### config.mk
export PLATFORM = asap7
export DESIGN_NAME = wca_lime_bb_emu
export DESIGN_NICKNAME = d
export VERILOG_FILES = /design/src/rtl/wca_lime_bb_emu.sv
export SDC_FILE = /design/constraint.sdc
export NUM_CORES = 1
export LEC_CHECK = 0
export ABC_AREA = 1
export BUFFER_PORTS_ARGS = -buffer_cell BUFx2_ASAP7_75t_R
export CAP_MARGIN = 20
export CORE_ASPECT_RATIO = 1.5
export CORE_UTILIZATION = 40
export CORNER = TC
export DETAILED_ROUTE_END_ITERATION = 8
export GPL_TIMING_DRIVEN = 0
export SLEW_MARGIN = 20
export SYNTH_ARGS = -nofsm -noshare
export SYNTH_HDL_FRONTEND = slang
export SYNTH_SLANG_ARGS = --single-unit
### constraint.sdc
# times in ps, capacitances in fF
create_clock -name clock -period 340 [get_ports clock]
set_clock_uncertainty 10 [all_clocks]
set_input_delay 17 -clock clock [delete_from_list [all_inputs] [get_ports clock]]
set_output_delay 17 -clock clock [all_outputs]
set_load 5 [all_outputs]
### src/rtl/wca_lime_bb_emu.sv
// Lime-side baseband bus emulator: ADC serialiser fed from a small sample FIFO,
// and a DAC deserialiser that locks to the interleaved I/Q word stream.
module wca_lime_bb_emu #(
   parameter int FIFO_DEPTH   = 4,
   parameter int ERRCNT_WIDTH = 8
) (
   input  logic                    clock,
   input  logic                    reset,
   input  logic                    rf_rxen,
   input  logic                    rf_txen,
   input  logic [23:0]             src_iq,
   input  logic                    src_valid,
   output logic                    src_ready,
   output logic [11:0]             adc_data,
   output logic                    adc_iqsel,
   output logic                    adc_underflow,
   input  logic [11:0]             dac_data,
   input  logic                    dac_iqsel,
   output logic [23:0]             snk_iq,
   output logic                    snk_strobe,
   output logic                    dac_locked,
   output logic [ERRCNT_WIDTH-1:0] sync_err_count
);

   localparam int AW = $clog2(FIFO_DEPTH);
   localparam int CW = AW + 1;

   // ---------------- sample FIFO ----------------
   logic [23:0]   fifo_mem [FIFO_DEPTH];
   logic [AW-1:0] wr_ptr_reg, rd_ptr_reg;
   logic [CW-1:0] count_reg, count_next;
   logic          src_ready_reg;
   logic          push, pop, fifo_empty;

   logic          phase_q_reg;
   logic [11:0]   q_hold_reg;
   logic [11:0]   adc_data_reg;
   logic          adc_iqsel_reg;
   logic          adc_underflow_reg;

   assign fifo_empty = (count_reg == '0);
   assign push       = src_valid & src_ready_reg;
   assign pop        = rf_rxen & ~phase_q_reg & ~fifo_empty;
   assign count_next = count_reg + CW'(push) - CW'(pop);
   assign src_ready  = src_ready_reg;

   always_ff @(posedge clock) begin
      if (push)
         fifo_mem[wr_ptr_reg] <= src_iq;
   end

   // src_ready is registered from the post-update occupancy, so a full FIFO
   // refuses a push even in the cycle a pop frees a slot.
   always_ff @(posedge clock) begin
      if (reset) begin
         wr_ptr_reg    <= '0;
         rd_ptr_reg    <= '0;
         count_reg     <= '0;
         src_ready_reg <= 1'b0;
      end else begin
         if (push)
            wr_ptr_reg <= wr_ptr_reg + AW'(1);
         if (pop)
            rd_ptr_reg <= rd_ptr_reg + AW'(1);
         count_reg     <= count_next;
         src_ready_reg <= (count_next != CW'(FIFO_DEPTH));
      end
   end

   // ---------------- ADC serialiser ----------------
   always_ff @(posedge clock) begin
      if (reset) begin
         phase_q_reg       <= 1'b0;
         q_hold_reg        <= '0;
         adc_data_reg      <= '0;
         adc_iqsel_reg     <= 1'b0;
         adc_underflow_reg <= 1'b0;
      end else if (!rf_rxen) begin
         phase_q_reg   <= 1'b0;
         adc_data_reg  <= '0;
         adc_iqsel_reg <= 1'b0;
      end else if (!phase_q_reg) begin
         phase_q_reg   <= 1'b1;
         adc_iqsel_reg <= 1'b1;
         if (!fifo_empty) begin
            adc_data_reg <= fifo_mem[rd_ptr_reg][11:0];
            q_hold_reg   <= fifo_mem[rd_ptr_reg][23:12];
         end else begin
            adc_data_reg      <= '0;
            q_hold_reg        <= '0;
            adc_underflow_reg <= 1'b1;
         end
      end else begin
         phase_q_reg   <= 1'b0;
         adc_data_reg  <= q_hold_reg;
         adc_iqsel_reg <= 1'b0;
      end
   end

   assign adc_data      = adc_data_reg;
   assign adc_iqsel     = adc_iqsel_reg;
   assign adc_underflow = adc_underflow_reg;

   // ---------------- DAC deserialiser ----------------
   typedef enum logic {HUNT = 1'b0, LOCKED = 1'b1} dac_state_t;

   dac_state_t              state_reg, state_next;
   logic                    expect_reg, expect_next;
   logic                    prev_sel_reg, prev_sel_next;
   logic [11:0]             i_reg, i_next;
   logic [23:0]             snk_iq_reg, snk_iq_next;
   logic                    snk_strobe_reg, snk_strobe_next;
   logic [ERRCNT_WIDTH-1:0] err_reg, err_next;

   always_ff @(posedge clock) begin
      if (reset) begin
         state_reg      <= HUNT;
         expect_reg     <= 1'b0;
         prev_sel_reg   <= 1'b0;
         i_reg          <= '0;
         snk_iq_reg     <= '0;
         snk_strobe_reg <= 1'b0;
         err_reg        <= '0;
      end else begin
         state_reg      <= state_next;
         expect_reg     <= expect_next;
         prev_sel_reg   <= prev_sel_next;
         i_reg          <= i_next;
         snk_iq_reg     <= snk_iq_next;
         snk_strobe_reg <= snk_strobe_next;
         err_reg        <= err_next;
      end
   end

   always_comb begin
      state_next      = state_reg;
      expect_next     = expect_reg;
      prev_sel_next   = prev_sel_reg;
      i_next          = i_reg;
      snk_iq_next     = snk_iq_reg;
      snk_strobe_next = 1'b0;
      err_next        = err_reg;
      if (!rf_txen) begin
         state_next    = HUNT;
         prev_sel_next = 1'b0;
      end else begin
         prev_sel_next = dac_iqsel;
         case (state_reg)
            HUNT: begin
               // Only a fresh 0->1 edge marks a trustworthy I word.
               if (dac_iqsel && !prev_sel_reg) begin
                  i_next      = dac_data;
                  expect_next = 1'b0;
                  state_next  = LOCKED;
               end
            end
            LOCKED: begin
               if (dac_iqsel == expect_reg) begin
                  if (!expect_reg) begin
                     snk_iq_next     = {dac_data, i_reg};
                     snk_strobe_next = 1'b1;
                     expect_next     = 1'b1;
                  end else begin
                     i_next      = dac_data;
                     expect_next = 1'b0;
                  end
               end else begin
                  state_next = HUNT;
                  if (err_reg != '1)
                     err_next = err_reg + ERRCNT_WIDTH'(1);
               end
            end
            default: state_next = HUNT;
         endcase
      end
   end

   assign snk_iq         = snk_iq_reg;
   assign snk_strobe     = snk_strobe_reg;
   assign dac_locked     = (state_reg == LOCKED);
   assign sync_err_count = err_reg;

endmodule

Word level (Yosys, flattened, before mapping). Memory sizes are Yosys's and may differ from the RTL's. A register that Yosys moved wholly into a read port is not among the register bits. Index checks and enable logic that the tools add are counted.

Flip-flop bits (word level): 82. Latch bits: 0. RAM bits: 96. Memory bits (read-only): 0. Bits of input ports: 42. Output and inout bits: 49. Logic and storage cells: 68. Memories kept: 1.

Memories: fifo_mem (words 4, width 24, rd ports 1, clocked after Yosys merged registers in 1, wr ports 1, line 29) `logic [23:0] fifo_mem [FIFO_DEPTH];`.

Add/subtract/negate cells: 5. Multipliers: 0. Div/mod/pow operators: 0. Magnitude comparators: 0. Eq/ne operators: 6. Shift operators: 0. Muxes and demuxes: 19. Bitwise gates (word level): 10. Reduce and logical (&&, ||, !) cells: 12.

Operators with widths (count): 12-bit 2-to-1 mux (6); 12-bit case mux with 2 select lines (1); 4-bit AND reduction (3); 8-bit by 1-bit adder with 8-bit output (second input constant) (1); 1-bit 2-to-1 mux (8); 8-bit != test (second input constant) (1); 1-bit NOT (7); 3-bit AND reduction (2); 2-bit by 1-bit adder with 2-bit output (second input constant) (2); 2-bit 2-to-1 mux (2); 2-bit by 1-bit != test with 1-bit output (second input constant) (2); 1-bit case mux with 2 select lines (2); 2-bit OR reduction (2); 4-bit OR reduction (1); 3-bit by 1-bit adder with 3-bit output (1); 1-bit AND (3); 3-bit zero test (1); 3-bit != test (second input constant) (1); 3-bit by 1-bit subtractor with 3-bit output (1); 2-bit != test (second input constant) (1); 2-bit AND reduction (1); 1-bit == test (1); 1-bit logical AND (1); 1-bit zero test (1).

Logic depth before layout (Yosys ltp). Gate-level depths: netlist of run 1.

Word-level depth: 5. Mapped depth: 9. Depth with buffers taken out: 8.

Least setup slack after synthesis of run 1. Ideal clock, no wire load.

Kind: register to register. Start: register count_reg[1]. End: register src_ready_reg (netlist: src_ready). Setup time: 20.9 ps. Data arrival time: 288.2 ps. Required time: 309.1 ps. Setup slack: 21.0 ps. Cell stages (with the launch flop): 9. Buffers on the path: 1. Clock period less this slack: 319.0 ps. Path through: DFFHQNx1 AND2x2 AO21x1 BUFx6f XOR2x2 NOR2x1 FAx1 AO21x1 OAI21x1.

Cells in the longest elaborated chain, start to end: 5. Elaborated cells between the ends (all ways): 6.

Ends and longest elaborated chain: start: declaration (line 31) `logic [CW-1:0] count_reg, count_next;`; start signal: assignment (line 65) `count_reg <= count_next;`; branches (longest 3 deep; another with 3-bit by 1-bit adder with 3-bit output); 3-bit by 1-bit subtractor with 3-bit output * (line 44) `assign count_next = count_reg + CW'(push) - CW'(pop);`; 3-bit != test * (line 66) `src_ready_reg <= (count_next != CW'(FIFO_DEPTH));`; end signal: assignment (line 66); end: declaration (line 32) `logic src_ready_reg;`.

Every way passes the cells marked *. A chain may end at the register's enable or synchronous reset.

==> run metrics, run 1 <==
number of global-route vias before repair 7873; clock latency on the worst-skew pair approximately 87 ps; DP Cell Count around 1100; Ys Warns 1; Ant. Diodes 0; GRT M4 Usage between 1.5 and 2%; busiest layer in global routing M3; chip height ~22 microns; CTS tree built; Max Root-Sink Buffers 2; WL M2 924 microns; setup slack, reg-to-reg roughly 14 ps; PwrDens 17500 mW/mm^2; filler instances roughly 1500; worst path bufs/invs 1; P_int 1.77 mW; GR Util M2 18.0%; root buffer cell BUFx4; core area 276 sq um; die area around 350 sq um; initial core utilization 40.5%; sequential-to-total area share from yosys stat around 47%; Routed Wire Length 2450 microns; #FFs+latches synth 180; Leakage Power 130 nW; GR Overflow Total 0; area grow syn2layout 28.8%; Fin. Hold Viols 0; routed wl M3 approximately 1300 microns; cell area after synthesis between 100 and 150 sq um; Hold Path End snk_iq[1]; Hold Path Stages 6; CP required ~400 ps; Routed Antenna Nets 0; f_max between 3000 and 4000 MHz; Hold Slack around 5.7 ps; TritonCTS Buffers 17; Final HPWL DP between 1500 and 2000 microns; commonest non-fill, non-tap cell in the layout BUFx2; M4 routed WL 148 microns; Layout Cells excl Fill 1300; worst path cell trace NAND2x2 > AO21x1 > BUFx6f > XOR2x2 > NOR2x1 > FAx1 > AO21x1 > OAI21x1; fin crit share 95.9%; Hold Crit Start reset; H-tree depth 4; Worst R2R Start adc_iqsel; Sequential Power Share 45.5%; Critical path origin adc_iqsel; fin nets approximately 1200; Ports 91; Setup TNS Final 0 ps; Final Wtd Congestion a little under 0.6; routing usage on M3 19.9%; crit path launch type register; DRC violations left 0; first-pass GRT wire length just under 4000 microns; Avg Cell Area, Syn 0.137 sq um; clk sinks 180; Worst-path clk slew 16 ps; final setup vio count 0; most frequent cells in the layout BUFx2 (334), AO21x1 (183), DFFHQNx1 (179), NOR2x1 (132), AOI21x1 (69); Seq. cell area approximately 53 sq um; CP max-delay cell DFFHQNx2; Logic pwr share between 30 and 40%; row count 75; WS Path Type register to register; die width around 16 microns; min Tclk post-route approximately 330 ps; CP endpoint kind register; via/cell ratio a little over 6; Critical Path Most Common Cell AO21x1; largest stage delay on the critical path 75 ps; RR Endpoint src_ready; Largest register FFs 96; Worst Tran Pin Value a little over 70 ps; max-cap violations 0; Multi-input gate area between 50 and 60 sq um; Clock power frac roughly 22%; Tot GR Track Use 8.84%; slew margin rel. between 70 and 80%; via count 7975; Iter 0 DRT Violations between 80 and 90; RSZ-0062 raised after global routing no; max-slew violation count 0; Sw Ratio 29.5%; critical path arrival between 300 and 400 ps; Routed WL per cell 1.89 microns; PortBufs 90; path depth of the worst reg2reg path 8; largest net degree at the start of global routing 17; cell family with most CP delay flip-flops; router iterations before antenna repair 3; Post-Syn Instances approximately 820; syn_nets 859; Synth cell types 32; Peak VDD IR approximately 4700 uV; Sw Pwr 741 uW; status completed; Crit Path Max Fanout 9; fraction of layout cells with a size suffix above 1 42.2%; Hold WC Path Type input pin to register
==> worst reg2reg max path: stages, from the launching register on <==
cell      delay [ps]
DFFHQNx2          75
NAND2x2           27
AO21x1            23
BUFx6f            24
XOR2x2            34
NOR2x1            17
FAx1              59
AO21x1            33
OAI21x1            9
==> power groups by stage <==
stage / Sequential (mW) / Combinational [mW] / Clock [mW]
finish: 1.14 / 0.821 / 0.545
global route: 1.15 / 0.866 / 0.571
detailed placement: 1.17 / 0.728 / 0
global placement: 1.17 / 0.726 / 0
floorplan: 1.15 / 0.636 / 0
CTS: 1.14 / 0.812 / 0.553
==> worst max-delay path by stage <==
stage                     slack [ps]  cells past startpoint         to
final                             14                      8  src_ready
after global routing               1                      8  src_ready
after floorplan                   21                      8  src_ready
after detailed placement           4                      8  src_ready
after global placement             3                      8  src_ready
after CTS                          3                      8  src_ready
==> per-layer routing <==
layer / part of all wire [%] / vias up
M7: 0 / -
M3: 54 / 289
M1: - / 3342
M2: 38 / 4297
M4: 6.0 / 47
M5: 2.7 / 0
M6: 0 / 0
==> cells in the mapped netlist <==
| master | count | area share, % |
|---|---|---|
| NAND2x1 | 6 | 0.47 |
| INVx3 | 2 | 0.13 |
| NAND3x1 | 3 | 0.43 |
| AOI21x1 | 69 | 7.2 |
| AND3x4 | 4 | 0.73 |
| BUFx4f | 1 | 0.10 |
| NAND2x2 | 3 | 0.39 |
| AND2x2 | 6 | 0.47 |
| OAI21x1 | 21 | 2.2 |
| BUFx2 | 29 | 1.9 |
| AO21x1 | 183 | 14 |
| FAx1 | 1 | 0.18 |
| XOR2x2 | 7 | 1.0 |
| BUFx10 | 1 | 0.18 |
| AND3x1 | 5 | 0.39 |
| AND2x4 | 1 | 0.13 |
| DFFHQNx1 | 180 | 47 |
| BUFx3 | 16 | 1.3 |
| AOI211x1 | 1 | 0.16 |
| OR3x1 | 2 | 0.16 |
| BUFx6f | 7 | 0.91 |
| OR2x2 | 1 | 0.078 |
| INVx1 | 58 | 2.3 |
| NOR2x1 | 132 | 10 |
| BUFx12f | 1 | 0.24 |
| NOR3x2 | 1 | 0.26 |
| OA21x2 | 66 | 6.0 |
| NOR3x1 | 3 | 0.43 |
| AO32x1 | 1 | 0.10 |
| NOR2x2 | 1 | 0.13 |
| INVx2 | 3 | 0.16 |
| XOR2x1 | 1 | 0.16 |
==> logic make-up (layout without fill, tap and decap cells) <==
group / after synthesis / in the layout / synth area share (%)
DFF: 180 / 180 / 47.0
buffers and inverters: 118 / 452 / 7.15
AOI/OAI and AO/OA: 341 / 341 / 30.0
and+or+nand+nor: 168 / 168 / 14.4
xor gates and xnor gates: 8 / 8 / 1.16
adders and majority gates: 1 / 1 / 0.183
==> per-stage QoR <==
stage	total power [mW]	setup WS [ps]	util (%)	area (sq um)
global route	2.59	1.02	52.1	144
finish	2.51	14.1	52.1	144
CTS	2.51	3.37	52.0	143
floorplan	1.79	21.0	-	112
global placement	1.89	2.59	44.5	123
detailed placement	1.89	3.82	44.5	123
==> layout make-up <==
class                           instances  area share, %
Multi-Input combinational cell        518           35.6
Buffer                                 55           3.56
Tap cell                              150           3.04
Inverter                               63           1.99
Timing Repair Buffer                  304           15.5
Clock inverter                          5          0.284
Clock buffer                           25           3.54
Sequential cell                       180           36.5
==> what timing repair did <==
item / CTS / global route
endpoints found under the setup margin: 0 / 1
setup buffers: 0 / 3
endpoints found under the hold margin: 166 / 0
hold buffers: 211 / 0
gates resized for setup: 0 / 1
(Power assumes the default switching activity.)
==> run 2: changes to the inputs <==
--- a/config.mk
+++ b/config.mk
@@ -13,6 +13,7 @@
 export CORNER = TC
 export DETAILED_ROUTE_END_ITERATION = 8
 export GPL_TIMING_DRIVEN = 0
+export PLACE_DENSITY = 0.62
 export SLEW_MARGIN = 20
 export SYNTH_ARGS = -nofsm -noshare
 export SYNTH_HDL_FRONTEND = slang
==> run metrics, run 2 (same netlist as run 1, synthesis figures left out) <==
Peak VDD IR 4810 uV (was 4680 uV); first-pass GRT wire length 3880 microns (was 3920 microns); GRT M4 Usage 2.15% (was 1.89%); RR Endpoint src_ready (unchanged); clock latency on the worst-skew pair 88 ps (was 87 ps); Iter 0 DRT Violations 106 (was 81); DRC violations left 0 (unchanged); Hold Path Stages 5 (was 6); f_max 3040 MHz (was 3070 MHz); fin nets 1186 (was 1182); Leakage Power 131 nW (was 130 nW); Routed Wire Length 2430 microns (was 2450 microns); WS Path Type register to register (unchanged); Fin. Hold Viols 0 (unchanged); Tot GR Track Use 8.72% (was 8.84%); chip height 22.5 microns (unchanged); Hold Path End wr_ptr_reg[0] (was snk_iq[1]); TritonCTS Buffers 17 (unchanged); Final Wtd Congestion 0.572 (was 0.578); Crit Path Max Fanout 9 (unchanged); Setup TNS Final 0 ps (unchanged); P_int 1.81 mW (was 1.77 mW); Worst R2R Start adc_iqsel (unchanged); row count 75 (unchanged); CP endpoint kind register (unchanged); Routed WL per cell 1.86 microns (was 1.89 microns); die area 351 sq um (unchanged); min Tclk post-route 329 ps (was 326 ps); max-cap violations 0 (unchanged); status completed (unchanged); critical path arrival 390 ps (was 386 ps); Largest register FFs 96 (unchanged); H-tree depth 4 (unchanged); path depth of the worst reg2reg path 8 (unchanged); largest net degree at the start of global routing 17 (unchanged); Final HPWL DP 1710 microns (was 1740 microns); via/cell ratio 6.06 (was 6.13); initial core utilization 40.5% (unchanged); Sequential Power Share 44.6% (was 45.5%); Logic pwr share 32.1% (was 32.7%); fraction of layout cells with a size suffix above 1 42.5% (was 42.2%); number of global-route vias before repair 7848 (was 7873); root buffer cell BUFx4 (unchanged); PwrDens 17700 mW/mm^2 (was 17500 mW/mm^2); routing usage on M3 19.6% (was 19.9%); clk sinks 180 (unchanged); Routed Antenna Nets 0 (unchanged); final setup vio count 0 (unchanged); Sw Pwr 754 uW (was 741 uW); setup slack, reg-to-reg 11 ps (was 14 ps); Max Root-Sink Buffers 2 (unchanged); Worst-path clk slew 18 ps (was 16 ps); core area 276 sq um (unchanged); filler instances 1472 (was 1512); Hold WC Path Type input pin to register (unchanged); Ports 91 (unchanged); GR Overflow Total 0 (unchanged); CP required 401 ps (was 400 ps); Sw Ratio 29.4% (was 29.5%); fin crit share 96.7% (was 95.9%); CTS tree built (unchanged); busiest layer in global routing M3 (unchanged); die width 15.6 microns (unchanged); crit path launch type register (unchanged); Worst Tran Pin Value 78.2 ps (was 72.3 ps); slew margin rel. 75.6% (was 77.4%); via count 7916 (was 7975); GR Util M2 17.9% (was 18.0%); commonest non-fill, non-tap cell in the layout BUFx2 (unchanged); Layout Cells excl Fill 1306 (was 1300); area grow syn2layout 29.9% (was 28.8%); Hold Crit Start src_valid (was reset); max-slew violation count 0 (unchanged); PortBufs 90 (unchanged); Clock power frac 23.3% (was 21.7%); DP Cell Count 1056 (unchanged); Ant. Diodes 0 (unchanged); utilization after layout 52.6% (was 52.1%); most frequent cells in the layout BUFx2 (333), AO21x1 (183), DFFHQNx1 (179), NOR2x1 (132), AOI21x1 (69) (was BUFx2 (334), AO21x1 (183), DFFHQNx1 (179), NOR2x1 (132), AOI21x1 (69)); router iterations before antenna repair 4 (was 3)
[run 2: cell types whose count changed in the layout (fill, tap and decap cells not counted), sizes merged]
| cell | change |
|---|---|
| INV | -1 |
| BUF | +6 |
| CKINVDC | +1 |
[run 2: worst max path at each step]
stage | from | endpoint | slack, ps | depth (start not counted)
after floorplan | count_reg[1] | src_ready | 21 | 8
after CTS | adc_iqsel | src_ready | 3 | 8
final | adc_iqsel | src_ready | 11 | 8
after detailed placement | count_reg[1] | src_ready | 4 | 8
after global routing | adc_iqsel | src_ready | -3 | 8
after global placement | adc_iqsel | src_ready | 4 | 8
[run 2: through the flow]
stage	power (mW)	hold slack, ps	area, sq um	worst slack (ps)
floorplan	1.79	6.03	112	21.0
global placement	1.89	29.0	123	3.60
detailed placement	1.89	29.1	123	3.93
CTS	2.56	1.31	144	3.47
global route	2.64	0.715	145	-3.41
finish	2.56	5.79	145	11.1
[run 2: timing repair]
item | CTS | global route
hold buffers | 211 | 2
endpoints found under the setup margin | 0 | 1
hold endpoints to repair | 163 | 3
gates resized for setup | 0 | 1
setup buffers | 0 | 5
[run 2: power groups by stage]
| stage | Combinational [mW] | Sequential [mW] | Clock, mW |
|---|---|---|---|
| finish | 0.823 | 1.14 | 0.598 |
| global route | 0.866 | 1.15 | 0.623 |
| CTS | 0.811 | 1.14 | 0.605 |
| detailed placement | 0.725 | 1.17 | 0 |
| global placement | 0.723 | 1.17 | 0 |
| floorplan | 0.636 | 1.15 | 0 |
[run 2: area by class of cell]
type / count / area [sq um] / share of cell area (%)
clock inverter: 5 / 0.685 / 0.473
inverter: 63 / 2.86 / 1.97
multi-input combinational: 518 / 51.1 / 35.3
tap: 150 / 4.37 / 3.02
clock buffer: 27 / 5.72 / 3.94
sequential: 180 / 52.5 / 36.2
buffer: 55 / 5.12 / 3.53
timing repair buffer: 308 / 22.5 / 15.5
[run 2: critical path, stage by stage (launching register included)]
cell	delay [ps]
DFFHQNx2	70
NAND2x2	18
AO21x1	28
BUFx6f	25
XOR2x2	41
NOR2x1	17
FAx1	58
AO21x1	35
OAI21x1	9
[run 2: per-layer routing]
metal  share of wire (%)  vias up  wire [microns]
M4                   6.2       41             151
M1                     -     3352               -
M5                   2.3        0              56
M2                    38     4218             921
M3                    54      305            1300
M6                     0        0               0
M7                     0        -               0
==> run 3: changes to the inputs <==
--- a/config.mk
+++ b/config.mk
@@ -8,12 +8,14 @@
 export ABC_AREA = 1
 export BUFFER_PORTS_ARGS = -buffer_cell BUFx2_ASAP7_75t_R
 export CAP_MARGIN = 20
+export CELL_PAD_IN_SITES_DETAIL_PLACEMENT = 1
+export CELL_PAD_IN_SITES_GLOBAL_PLACEMENT = 2
 export CORE_ASPECT_RATIO = 1.5
-export CORE_UTILIZATION = 40
+export CORE_UTILIZATION = 39
 export CORNER = TC
 export DETAILED_ROUTE_END_ITERATION = 8
 export GPL_TIMING_DRIVEN = 0
-export PLACE_DENSITY = 0.62
+export PLACE_DENSITY = 0.82
 export SLEW_MARGIN = 20
 export SYNTH_ARGS = -nofsm -noshare
 export SYNTH_HDL_FRONTEND = slang
==> run metrics, run 3 (same netlist as run 1, synthesis figures left out) <==
Ant. Diodes 0 (unchanged); row count 76 (was 75); Final Instance Area 145 sq um (about the same); Final Wtd Congestion 0.567 (was 0.572); Routed Wire Length 2710 microns (was 2430 microns); crit path launch type register (unchanged); crit path capture src_ready (unchanged); commonest non-fill, non-tap cell in the layout BUFx2 (unchanged); Worst Tran Pin Value 77.8 ps (was 78.2 ps); min Tclk post-route 328 ps (was 329 ps); via count 8101 (was 7916); Critical path origin count_reg[1] (was adc_iqsel); router iterations before antenna repair 3 (was 4); CTS tree built (unchanged); Leakage Power 131 nW (about the same); critical path arrival 393 ps (was 390 ps); largest net degree at the start of global routing 17 (unchanged); max-cap violations 0 (unchanged); root buffer cell BUFx4 (unchanged); Tot GR Track Use 9.52% (was 8.72%); WS Path Type register to register (unchanged); Largest register FFs 96 (unchanged); Setup TNS Final 0 ps (unchanged); f_max 3050 MHz (was 3040 MHz); RSZ-0062 raised after global routing no; Worst-path clk slew 17 ps (was 18 ps); Ports 91 (unchanged); first-pass GRT wire length 4190 microns (was 3880 microns); GR Overflow Total 0 (unchanged); clk sinks 180 (unchanged); number of global-route vias before repair 8015 (was 7848); core area 283 sq um (was 276 sq um); fin crit share 96.4% (was 96.7%); chip height 22.7 microns (was 22.5 microns); TritonCTS Buffers 17 (unchanged); Worst R2R Start count_reg[1] (was adc_iqsel); RR Endpoint src_ready (unchanged); routing usage on M3 22.4% (was 19.6%); Peak VDD IR 4310 uV (was 4810 uV); Placed Area 123 sq um (about the same); slew margin rel. 75.7% (was 75.6%); fin nets 1187 (was 1186); CP endpoint kind register (unchanged); GR Util M2 18.5% (was 17.9%); Fin. Hold Viols 0 (unchanged); Hold Crit Start src_iq[14] (was src_valid); Max Root-Sink Buffers 2 (unchanged); DRC violations left 0 (unchanged); max-slew violation count 0 (unchanged); via/cell ratio 6.19 (was 6.06); die area 359 sq um (was 351 sq um); most frequent cells in the layout BUFx2 (334), AO21x1 (183), DFFHQNx1 (179), NOR2x1 (132), AOI21x1 (69) (was BUFx2 (333), AO21x1 (183), DFFHQNx1 (179), NOR2x1 (132), AOI21x1 (69)); final setup vio count 0 (unchanged); PwrDens 17600 mW/mm^2 (was 17700 mW/mm^2); fraction of layout cells with a size suffix above 1 42.5% (about the same); PortBufs 90 (unchanged); Crit Path Max Fanout 4 (was 9); Routed Antenna Nets 0 (unchanged); Routed WL per cell 2.07 microns (was 1.86 microns); die width 15.8 microns (was 15.6 microns); status completed (unchanged); Iter 0 DRT Violations 94 (was 106); GRT M4 Usage 2.21% (was 2.15%); CP required 405 ps (was 401 ps); busiest layer in global routing M3 (unchanged); Final HPWL DP 1810 microns (was 1710 microns); Hold WC Path Type input pin to register (unchanged); setup slack, reg-to-reg 12 ps (was 11 ps); path depth of the worst reg2reg path 8 (unchanged); area grow syn2layout 29.7% (was 29.9%); clock latency on the worst-skew pair 88 ps (about the same); H-tree depth 4 (unchanged); initial core utilization 39.5% (was 40.5%)
## run 3: area by class of cell
class | count | area [sq um]
inverter | 63 | 2.86
tap | 152 | 4.43
timing repair buffer | 309 | 22.6
clock buffer | 26 | 5.28
buffer | 55 | 5.12
sequential | 180 | 52.5
multi-input combinational | 518 | 51.1
fill | 1976 | 138
clock inverter | 6 | 0.773
## run 3: layer usage
layer	vias up	routed length [microns]	part of all wire [%]
M1	3355	-	-
M2	4434	991	37
M3	261	1530	56
M4	51	134	4.9
M5	0	57	2.1
M6	0	0	0
M7	-	0	0
## run 3: what timing repair did
action	4_1_cts	5_1_grt
endpoints found under the setup margin	0	1
setup buffers	0	5
gates resized for setup	0	1
endpoints found under the hold margin	165	2
hold buffers	212	2
## run 3: through the flow
step / std cells / setup WS (ps) / utilization [%] / total power, mW / hold WS, ps
2_1_floorplan: 816 / 21.0 / - / 1.79 / 6.03
3_3_place_gp: 1058 / 1.99 / 43.4 / 1.89 / 29.2
3_5_place_dp: 1058 / 2.51 / 43.4 / 1.90 / 29.0
4_1_cts: 1302 / 3.84 / 51.0 / 2.54 / 0.914
5_1_grt: 1309 / 4.12 / 51.2 / 2.62 / 5.56
6_report: 1309 / 12.2 / 51.2 / 2.54 / 12.4
## run 3: worst min path at each step
stage	endpoint	slack, ps	cells after the start
floorplan	adc_iqsel	6	1
global placement	prev_sel_reg	29	2
detailed placement	prev_sel_reg	29	2
CTS	prev_sel_reg	0.9	6
global route	fifo_mem[1][14]	6	6
finish	fifo_mem[1][14]	12	6
## run 3: worst max-delay path, cell delays in order (launching register included)
cell      delay, ps
DFFHQNx1         68
AND2x2           33
AO21x1           24
BUFx6f           19
XOR2x2           36
NOR2x1           16
FAx1             63
AO21x1           36
OAI21x1           9
## run 3: report_power, final
group	internal, mW	switching (mW)	total, mW
logic	0.455	0.371	0.826
registers	0.994	0.149	1.14
clock network	0.329	0.242	0.572
total	1.78	0.762	2.54
